===== src/rtl/renode_ahb_pkg.sv =====
// Shared AHB-Lite encodings for the Renode bridge blocks.
// This package also holds the per-manager port state used by the two-manager arbiter.
package renode_ahb_pkg;

    typedef enum logic [1:0] {
        HTRANS_IDLE   = 2'b00,
        HTRANS_BUSY   = 2'b01,
        HTRANS_NONSEQ = 2'b10,
        HTRANS_SEQ    = 2'b11
    } htrans_e;

    typedef enum logic {
        HRESP_OKAY  = 1'b0,
        HRESP_ERROR = 1'b1
    } hresp_e;

    typedef enum logic [1:0] {
        Idle    = 2'd0,
        Pending = 2'd1,
        Data    = 2'd2
    } arbiter_port_state_e;

    localparam int unsigned NumManagers = 2;

    // Only NONSEQ and SEQ carry a real transfer; IDLE and BUSY are never queued.
    function automatic logic is_transfer(logic [1:0] trans);
        return (trans == HTRANS_NONSEQ) || (trans == HTRANS_SEQ);
    endfunction

endpackage


===== src/rtl/renode_ahb_arbiter_port.sv =====
// Per-manager input stage: captures an address phase into a hold register,
// stalls the manager until the shared subordinate finishes its data phase.
module renode_ahb_arbiter_port
    import renode_ahb_pkg::*;
#(
    parameter int AddressWidth = 32,
    parameter int DataWidth    = 32
) (
    input  logic                    hclk_i,
    input  logic                    hreset_i,
    input  logic [1:0]              htrans_i,
    input  logic [AddressWidth-1:0] haddr_i,
    input  logic                    hwrite_i,
    input  logic [2:0]              hsize_i,
    input  logic                    grant_i,
    input  logic                    s_hreadyout_i,
    input  logic                    s_hresp_i,
    input  logic [DataWidth-1:0]    s_hrdata_i,
    output logic                    hready_o,
    output logic                    hresp_o,
    output logic [DataWidth-1:0]    hrdata_o,
    output logic                    pending_o,
    output logic                    data_o,
    output logic [AddressWidth-1:0] hold_addr_o,
    output logic                    hold_write_o,
    output logic [2:0]              hold_size_o
);

    arbiter_port_state_e     state_q;
    logic [AddressWidth-1:0] addr_q;
    logic                    write_q;
    logic [2:0]              size_q;
    logic                    capture;

    always_comb begin
        unique case (state_q)
            Pending: hready_o = 1'b0;
            Data:    hready_o = s_hreadyout_i;
            default: hready_o = 1'b1;
        endcase
    end

    assign capture = hready_o && is_transfer(htrans_i);

    always_ff @(posedge hclk_i) begin
        if (hreset_i) begin
            state_q <= Idle;
            addr_q  <= '0;
            write_q <= 1'b0;
            size_q  <= '0;
        end else begin
            if (capture) begin
                addr_q  <= haddr_i;
                write_q <= hwrite_i;
                size_q  <= hsize_i;
            end
            unique case (state_q)
                Idle:    if (capture) state_q <= Pending;
                Pending: if (grant_i) state_q <= Data;
                // Completion and a fresh capture can coincide: pipelined back-to-back.
                Data:    if (s_hreadyout_i) state_q <= capture ? Pending : Idle;
                default: state_q <= Idle;
            endcase
        end
    end

    assign data_o       = (state_q == Data);
    assign pending_o    = (state_q == Pending);
    assign hresp_o      = data_o ? s_hresp_i : HRESP_OKAY;
    assign hrdata_o     = data_o ? s_hrdata_i : '0;
    assign hold_addr_o  = addr_q;
    assign hold_write_o = write_q;
    assign hold_size_o  = size_q;

endmodule


===== src/rtl/renode_ahb_arbiter.sv =====
// Two-manager AHB-Lite arbiter in front of a single subordinate port.
// Round-robin on ties; data-phase signals follow the current data-phase owner.
module renode_ahb_arbiter
    import renode_ahb_pkg::*;
#(
    parameter int AddressWidth = 32,
    parameter int DataWidth    = 32
) (
    input  logic                                 hclk,
    input  logic                                 hreset,
    input  logic [NumManagers-1:0][1:0]          m_htrans,
    input  logic [NumManagers-1:0][AddressWidth-1:0] m_haddr,
    input  logic [NumManagers-1:0]               m_hwrite,
    input  logic [NumManagers-1:0][2:0]          m_hsize,
    input  logic [NumManagers-1:0][DataWidth-1:0] m_hwdata,
    output logic [NumManagers-1:0]               m_hready,
    output logic [NumManagers-1:0]               m_hresp,
    output logic [NumManagers-1:0][DataWidth-1:0] m_hrdata,
    output logic [1:0]                           s_htrans,
    output logic [AddressWidth-1:0]              s_haddr,
    output logic                                 s_hwrite,
    output logic [2:0]                           s_hsize,
    output logic [DataWidth-1:0]                 s_hwdata,
    output logic                                 s_hready,
    output logic                                 s_hmaster,
    input  logic                                 s_hreadyout,
    input  logic                                 s_hresp,
    input  logic [DataWidth-1:0]                 s_hrdata
);

    logic [NumManagers-1:0]                   pending;
    logic [NumManagers-1:0]                   in_data;
    logic [NumManagers-1:0]                   grant;
    logic [NumManagers-1:0][AddressWidth-1:0] hold_addr;
    logic [NumManagers-1:0]                   hold_write;
    logic [NumManagers-1:0][2:0]              hold_size;
    logic                                     issue;
    logic                                     winner;
    logic                                     last_grant_q;

    for (genvar i = 0; i < NumManagers; i++) begin : g_port
        renode_ahb_arbiter_port #(
            .AddressWidth(AddressWidth),
            .DataWidth   (DataWidth)
        ) u_port (
            .hclk_i       (hclk),
            .hreset_i     (hreset),
            .htrans_i     (m_htrans[i]),
            .haddr_i      (m_haddr[i]),
            .hwrite_i     (m_hwrite[i]),
            .hsize_i      (m_hsize[i]),
            .grant_i      (grant[i]),
            .s_hreadyout_i(s_hreadyout),
            .s_hresp_i    (s_hresp),
            .s_hrdata_i   (s_hrdata),
            .hready_o     (m_hready[i]),
            .hresp_o      (m_hresp[i]),
            .hrdata_o     (m_hrdata[i]),
            .pending_o    (pending[i]),
            .data_o       (in_data[i]),
            .hold_addr_o  (hold_addr[i]),
            .hold_write_o (hold_write[i]),
            .hold_size_o  (hold_size[i])
        );
    end

    // A stalled data phase already means s_hreadyout is low, so ready alone gates issue.
    assign issue = (|pending) && s_hreadyout;

    always_comb begin
        if (&pending) winner = ~last_grant_q;
        else          winner = pending[1];
    end

    assign grant = issue ? (winner ? 2'b10 : 2'b01) : 2'b00;

    always_ff @(posedge hclk) begin
        if (hreset)     last_grant_q <= 1'b1;
        else if (issue) last_grant_q <= winner;
    end

    always_comb begin
        s_htrans  = HTRANS_IDLE;
        s_haddr   = '0;
        s_hwrite  = 1'b0;
        s_hsize   = '0;
        s_hmaster = 1'b0;
        if (issue) begin
            s_htrans  = HTRANS_NONSEQ;
            s_haddr   = hold_addr[winner];
            s_hwrite  = hold_write[winner];
            s_hsize   = hold_size[winner];
            s_hmaster = winner;
        end
    end

    always_comb begin
        s_hwdata = '0;
        if (in_data[0])      s_hwdata = m_hwdata[0];
        else if (in_data[1]) s_hwdata = m_hwdata[1];
    end

    assign s_hready = s_hreadyout;

endmodule

===== config.mk =====
export PLATFORM = ihp-sg13g2
export DESIGN_NAME = renode_ahb_arbiter
export DESIGN_NICKNAME = d
export VERILOG_FILES = /design/src/rtl/renode_ahb_pkg.sv /design/src/rtl/renode_ahb_arbiter_port.sv /design/src/rtl/renode_ahb_arbiter.sv
export SDC_FILE = /design/constraint.sdc
export NUM_CORES = 1
export LEC_CHECK = 0
export BUFFER_PORTS_ARGS = -buffer_cell sg13g2_buf_2
export CORE_UTILIZATION = 35
export DETAILED_ROUTE_END_ITERATION = 10
export HOLD_SLACK_MARGIN = 0.06
export SETUP_SLACK_MARGIN = 0.3
export SLEW_MARGIN = 20
export SYNTH_ARGS = -nofsm -noshare
export SYNTH_HDL_FRONTEND = slang
export SYNTH_SLANG_ARGS = --single-unit

===== constraint.sdc =====
create_clock -name hclk -period 1.5 [get_ports hclk]
set_clock_uncertainty 0.1 [all_clocks]
set_input_delay 0.3 -clock hclk [delete_from_list [all_inputs] [get_ports hclk]]
set_output_delay 0.3 -clock hclk [all_outputs]
set_load 0.1 [all_outputs]

==> results.yml, run 1 <==
run_status:
  outcome: "complete, but fails checks"
  violations: "max-fanout violations, negative setup slack"
timing:
  clock.fmax_ghz: 0.519
  fin_crit_sh: 1.29
  drv_fanout: 1
  rsz0062_at_grt: "yes"
  timing.final.crit_period_ns: 1.93
  hold_violations: 0
  setup_slack_ns: -0.428
  tightest_slew_ns: 0.274
  setup_viol: 175
  slew_violations: 0
  slew_headroom: 0.891
synth:
  netlist_instances: 623
  ys_seq_area_frac: 0.401
  netlist_area_mm2: 0.00941
  synth_top_area_frac: 0.401
  synth_common_cells: "nor2b_1 (110), dfrbpq_1 (77), inv_1 (73)"
  ys.flop_type: "dfrbpq_1"
  yosysMostFrequentCell: "nor2b_1"
  synth.distinct_cells: 24
  yosys-top-cells-area: "dfrbpq_1 (40%), mux2_1 (14%), nor2b_1 (11%)"
  yosys_warnings: 1
  synth_top_area_cell: "dfrbpq_1"
  ys_ff_latch: 77
  syn_area_per_cell_um2: 15.1
route:
  first_iter_violations: 530
  vias: 6416
  drtPass1Iterations: 5
  ant_nets: 0
  via_per_inst: 5.60
  wirelength_um: 41800
  wl_per_cell_um: 36.4
  drc: 0
place:
  portBuffers: 312
  post-dp-hpwl_um: 25500
  placed_area_mm2: 0.0174
  gp_congestion: 0.540
clock_tree:
  ctsHtreeMaxLevel: 4
  clk_latency_ns: 0.30
  tritoncts: "done"
  cts.sinks: 77
  cts_buffer_depth: 2
  root_buffer: "buf_8"
  clkTransAtPathRegs_ns: 0.03
  hold_buffers: 0
  cts_made_buffers: 17
job:
  cap_viol_max_count: 0
worst_hold_path:
  hold_path_depth: 3
  min_path_type: "input pin to flip-flop"
  min_to: "g_port[1].u_port.state_q[0]"
  hp-start: "m_htrans[3]"
critical_path:
  reg2reg_from: "g_port[0].u_port.state_q[0]"
  crit_arrival_ns: 2.00
  r2r_slack_ns: -0.43
  worst_path_largest_cell_delay_ns: 0.22
  crit_chain: "nand3b_1 -> buf_1 -> buf_1 -> buf_1 -> buf_1 -> buf_1 -> buf_2 -> buf_2 -> buf_1 -> buf_2 -> buf_8 -> buf_8 -> buf_8 -> buf_8 -> buf_8 -> buf_2 -> buf_2 -> o21ai_1 -> nand2_1"
  crit_slowest_cell: "dfrbpq_2"
  worstPathRequired_ns: 1.57
  critical_path_class: "flip-flop to flip-flop"
  rr_endpoint: "last_grant_q"
  worstPathMaxFanout: 4
  ff2ff_path_depth: 19
  critPathTopFamily: "buffers and inverters"
  path_common_cell: "buf_1"
  cp-start-kind: "flip-flop"
  endpoint_kind: "flip-flop"
  critPathBufInv: 16
global_route:
  grt_util_all_layers: 0.122
  grt_pass1_vias: 6104
  grt-busiest-layer: "Metal2"
  antenna_found_initial: 0
  use_metal2: 0.293
  grt_overflow: 0
  grt_max_degree: 17
  use_metal3: 0.200
  metal4_usage: 0.00559
  grt_first_pass_wirelength_um: 52300
floorplan:
  die-area_mm2: 0.0396
  die-width_um: 199
  rows: 42
  num_io_pins: 316
  num_tap_cells: 0
  initial_utilization: 0.363
  core-area_mm2: 0.0259
  die_h_um: 199
pwr:
  p_sw_mw: 1.71
  swShare: 0.231
  vdd_drop_max_mv: 13.9
  pwr-share-clk: 0.309
  powerDensity_mw_per_mm2: 352
  p_leak_nw: 696
  combPwrFrac: 0.283
  internal_power_mw: 5.67
  p_seq_frac: 0.408
layout:
  drive_gt1_frac: 0.503
  final_core_util: 0.810
  nNetsFinal: 1321
  fin_area_mm2: 0.0210
  area_growth_pct: 123
  num_antenna_cells: 0
[logic make-up (layout without fill, tap and decap cells)]
group | count (synthesis) | in the layout | synth area share
flip-flops | 77 | 77 | 0.401
multiplexers | 72 | 72 | 0.139
AO/OA/AOI/OAI | 80 | 80 | 0.0853
AND/OR/NAND/NOR | 262 | 262 | 0.241
other | 2 | 78 | 0.00154
buffers and inverters | 130 | 577 | 0.133
[cell type report]
type	instances	area, µm²
timing repair buffer	484	10700
fill	782	4920
multi-input combinational	414	4570
sequential	77	3780
clock buffer	17	749
inverter	73	586
tie	78	566
clock inverter	3	16.3
[tightest hold or removal path: stages]
cell	delay (ns)
buf_2	0.06
nand3b_1	0.05
a21oi_1	0.06
[power groups by stage]
stage                     registers (mW)  logic [mW]  clock network, mW
after floorplan                     3.01       0.987                  0
after detailed placement            3.02        1.65                  0
after global routing                3.02        2.16               2.39
after CTS                           3.01        1.92               2.29
after global placement              3.02        1.63                  0
final                               3.01        2.09               2.28
[registers in the layout (all words and copies together), names as in the netlist]
register,flops
g_port.u_port.hold_addr_o,64
g_port.u_port.state_q,4
g_port.u_port.hold_write_o,2
g_port.u_port.hold_size_o,6
last_grant_q,1
[worst max path at each step]
stage	from	end	slack (ns)	cells after the start
3_5_place_dp	s_hreadyout	s_haddr[3]	-0.11	7
5_1_grt	g_port[0].u_port.state_q[1]	last_grant_q	-0.50	19
6_report	g_port[0].u_port.state_q[0]	last_grant_q	-0.43	19
3_3_place_gp	s_hreadyout	s_haddr[19]	-0.09	7
2_1_floorplan	s_hreadyout	s_haddr[25]	-0.39	6
4_1_cts	g_port[1].u_port.state_q[1]	s_haddr[19]	-0.24	6
[routing by layer]
layer | up-vias | wire length [µm]
Metal5 | - | 32
Metal4 | 8 | 2710
Metal3 | 353 | 19000
Metal2 | 3066 | 20100
Metal1 | 2989 | -
[metrics by stage]
stage / cells / total power, mW / TNS [ns] / setup slack (ns) / hold slack, ns
6_report: 1146 / 7.38 / -31.62 / -0.428 / 0.115
5_1_grt: 1146 / 7.57 / -43.59 / -0.502 / 0.115
2_1_floorplan: 699 / 4.00 / -12.50 / -0.385 / 0.182
3_5_place_dp: 1069 / 4.67 / -2.23 / -0.109 / 0.202
3_3_place_gp: 1069 / 4.65 / -2.37 / -0.0935 / 0.201
4_1_cts: 1132 / 7.21 / -12.89 / -0.235 / 0.0861
[what timing repair did]
item                                    4_1_cts  5_1_grt
pin swaps                                    56       26
endpoints found under the setup margin      183      211
resized for setup                           193       49
setup buffers                                43       14
endpoints found under the hold margin         0        0
[placed cells by master, fill, tap and decap left out, types with 32 or more instances in the layout]
| master | netlist | final |
|---|---|---|
| a22oi_1 | 32 | 32 |
| and2_2 | 2 | 65 |
| buf_1 | 27 | 55 |
| buf_16 | 8 | 168 |
| buf_2 | 12 | 213 |
| buf_8 | 4 | 64 |
| dfrbpq_1 | 77 | 73 |
| inv_1 | 73 | 42 |
| inv_4 | 0 | 32 |
| mux2_1 | 72 | 72 |
| nor2_1 | 37 | 37 |
| nor2b_1 | 110 | 109 |
| o21ai_1 | 39 | 39 |
| tiehi | 1 | 77 |
(Power assumes the default switching activity.)
==> inputs of run 2 (changes only) <==
--- a/config.mk
+++ b/config.mk
@@ -6,6 +6,7 @@
 export NUM_CORES = 1
 export LEC_CHECK = 0
 export BUFFER_PORTS_ARGS = -buffer_cell sg13g2_buf_2
+export CORE_MARGIN = 20
 export CORE_UTILIZATION = 35
 export DETAILED_ROUTE_END_ITERATION = 10
 export HOLD_SLACK_MARGIN = 0.06
==> run 2 against run 1 <==
Against the previous run: the flow still finishes with violations (max-fanout violations, negative setup slack); global-route usage shrank 0.73 points; wire length decreased by 2.1%; combinational power hardly changed; highest routed layer unchanged; worst hold slack better by 0.011 ns; sequential power hardly changed; first-iteration DRC count shrank 30%.
==> results.yml, run 2 (synthesized netlist as in run 1, its figures left out) <==
layout:
  fillers: 769
  final-seq-area_mm2: 0.00378
  layout.cells.non_filler: 1161
  final_common_cell: "buf_2"
  drive_gt1_frac: 0.493
  num_antenna_cells: 0
  largest_reg_flops: 64
  multiInputGateArea_mm2: 0.00457
  area_growth_pct: 125
  final_core_util: 0.816
  final_cell_mix: "buf_2 (208), buf_16 (172), nor2b_1 (108), tiehi (77), buf_1 (74)"
  nNetsFinal: 1336
critical_path:
  worstPathRequired_ns: 1.58
  crit_arrival_ns: 1.96
  crit_chain: "nand3b_1 -> buf_1 -> buf_1 -> buf_1 -> buf_1 -> buf_1 -> buf_1 -> buf_1 -> buf_1 -> buf_1 -> buf_1 -> buf_1 -> buf_2 -> buf_2 -> buf_1 -> buf_2 -> buf_8 -> o21ai_1 -> nand2_1"
  critical_path_class: "flip-flop to flip-flop"
  cp-start-kind: "flip-flop"
  ff2ff_path_depth: 19
  path_common_cell: "buf_1"
  worst_path_largest_cell_delay_ns: 0.19
  rr_endpoint: "last_grant_q"
  worstPathMaxFanout: 3
  endpoint_kind: "flip-flop"
  critPathTopFamily: "buffers and inverters"
  reg2reg_from: "g_port[0].u_port.state_q[1]"
  crit_slowest_cell: "dfrbpq_2"
  path_depth: 19
  critPathBufInv: 16
  r2r_slack_ns: -0.39
timing:
  tightest_slew_ns: 0.250
  clock.fmax_ghz: 0.530
  timing.final.crit_period_ns: 1.89
  hold_violations: 0
  slew_headroom: 0.900
  setup_viol: 209
  slew_violations: 0
  drv_fanout: 1
  fin_crit_sh: 1.26
  setup_slack_ns: -0.386
  holdWs_ns: 0.126
  rsz0062_at_grt: "yes"
route:
  wirelength_um: 40900
  drtPass1Iterations: 4
  drc: 0
  first_iter_violations: 372
  via_per_inst: 5.38
  vias: 6241
  ant_nets: 0
  wl_per_cell_um: 35.2
pwr:
  p_sw_mw: 1.72
  powerDensity_mw_per_mm2: 350
  internal_power_mw: 5.70
  vdd_drop_max_mv: 7.17
  p_seq_frac: 0.405
  power_mw: 7.42
  combPwrFrac: 0.285
  pwr-share-clk: 0.310
  swShare: 0.232
  p_leak_nw: 694
global_route:
  grt-busiest-layer: "Metal2"
  grt_util_all_layers: 0.115
  grt_first_pass_wirelength_um: 52000
  metal4_usage: 0.00275
  antenna_found_initial: 0
  use_metal2: 0.266
  grt_overflow: 0
  use_metal3: 0.198
  grt_pass1_vias: 6049
  grt_max_degree: 17
worst_hold_path:
  min_to: "g_port[1].u_port.state_q[0]"
  hp-start: "m_htrans[3]"
  hold_path_depth: 3
  min_path_type: "input pin to flip-flop"
floorplan:
  num_tap_cells: 0
  rows: 42
  initial_utilization: 0.362
  die-area_mm2: 0.0416
  core-area_mm2: 0.0260
  die_h_um: 204
  num_io_pins: 316
  die-width_um: 204
clock_tree:
  root_buffer: "buf_8"
  tritoncts: "done"
  ctsHtreeMaxLevel: 4
  clkTransAtPathRegs_ns: 0.03
  clk_latency_ns: 0.30
  cts.sinks: 77
  cts_made_buffers: 17
  cts_buffer_depth: 2
run_status:
  violations: "max-fanout violations, negative setup slack"
  outcome: "complete, but fails checks"
place:
  dp.cells: 1065
  portBuffers: 312
  gp_congestion: 0.666
  post-dp-hpwl_um: 26700
job:
  cap_viol_max_count: 0
-- run 2: final cells by class --
cell class              instances  area share
repair buffers                499       0.516
clock inverters                 3    0.000770
tie cells                      78      0.0267
clock buffers                  17      0.0353
flip-flops and latches         77       0.178
inverters                      73      0.0275
multi-input cells             414       0.216
-- run 2: power by group through the flow --
stage / Combinational, mW / Clock, mW / Sequential (mW)
global route: 2.19 / 2.41 / 3.01
floorplan: 0.987 / 0 / 3.01
finish: 2.12 / 2.30 / 3.01
global placement: 1.65 / 0 / 3.02
CTS: 1.91 / 2.32 / 3.00
detailed placement: 1.66 / 0 / 3.02
-- run 2: through the flow --
stage               worst slack, ns  area, µm²  setup TNS, ns
finish                       -0.386      21200         -37.83
global placement             -0.116      17500          -2.14
global route                 -0.484      21200         -51.77
floorplan                    -0.385      10400         -12.50
detailed placement           -0.143      17500          -2.83
CTS                          -0.256      20200         -17.35
-- run 2: what timing repair did --
item,4_1_cts,5_1_grt
cloned,0,0
setup buffers,51,25
endpoints found under the setup margin,190,210
hold buffers,0,0
resized for setup,162,79
pin swaps,53,31
hold endpoints to repair,0,0
-- run 2: metal layers --
metal / routed length [µm] / share of wire
Metal5: 38 / 0.00093
Metal4: 2010 / 0.049
Metal3: 19100 / 0.47
Metal2: 19700 / 0.48
-- run 2: worst register-to-register path, stage delays in order, from the launching register on --
cell and delay, ns:
dfrbpq_2 0.19, nand3b_1 0.14, buf_1 0.10, buf_1 0.07, buf_1 0.07, buf_1 0.07
buf_1 0.06, buf_1 0.08, buf_1 0.09, buf_1 0.07, buf_1 0.07, buf_1 0.07
buf_1 0.06, buf_2 0.07, buf_2 0.07, buf_1 0.06, buf_2 0.08, buf_8 0.07
o21ai_1 0.09, nand2_1 0.07
-- run 2: worst max-delay path by stage --
stage	to	from
CTS	s_haddr[3]	g_port[1].u_port.state_q[1]
finish	last_grant_q	g_port[0].u_port.state_q[1]
global route	last_grant_q	g_port[0].u_port.state_q[1]
floorplan	s_haddr[25]	s_hreadyout
detailed placement	s_haddr[25]	s_hreadyout
global placement	s_haddr[23]	s_hreadyout
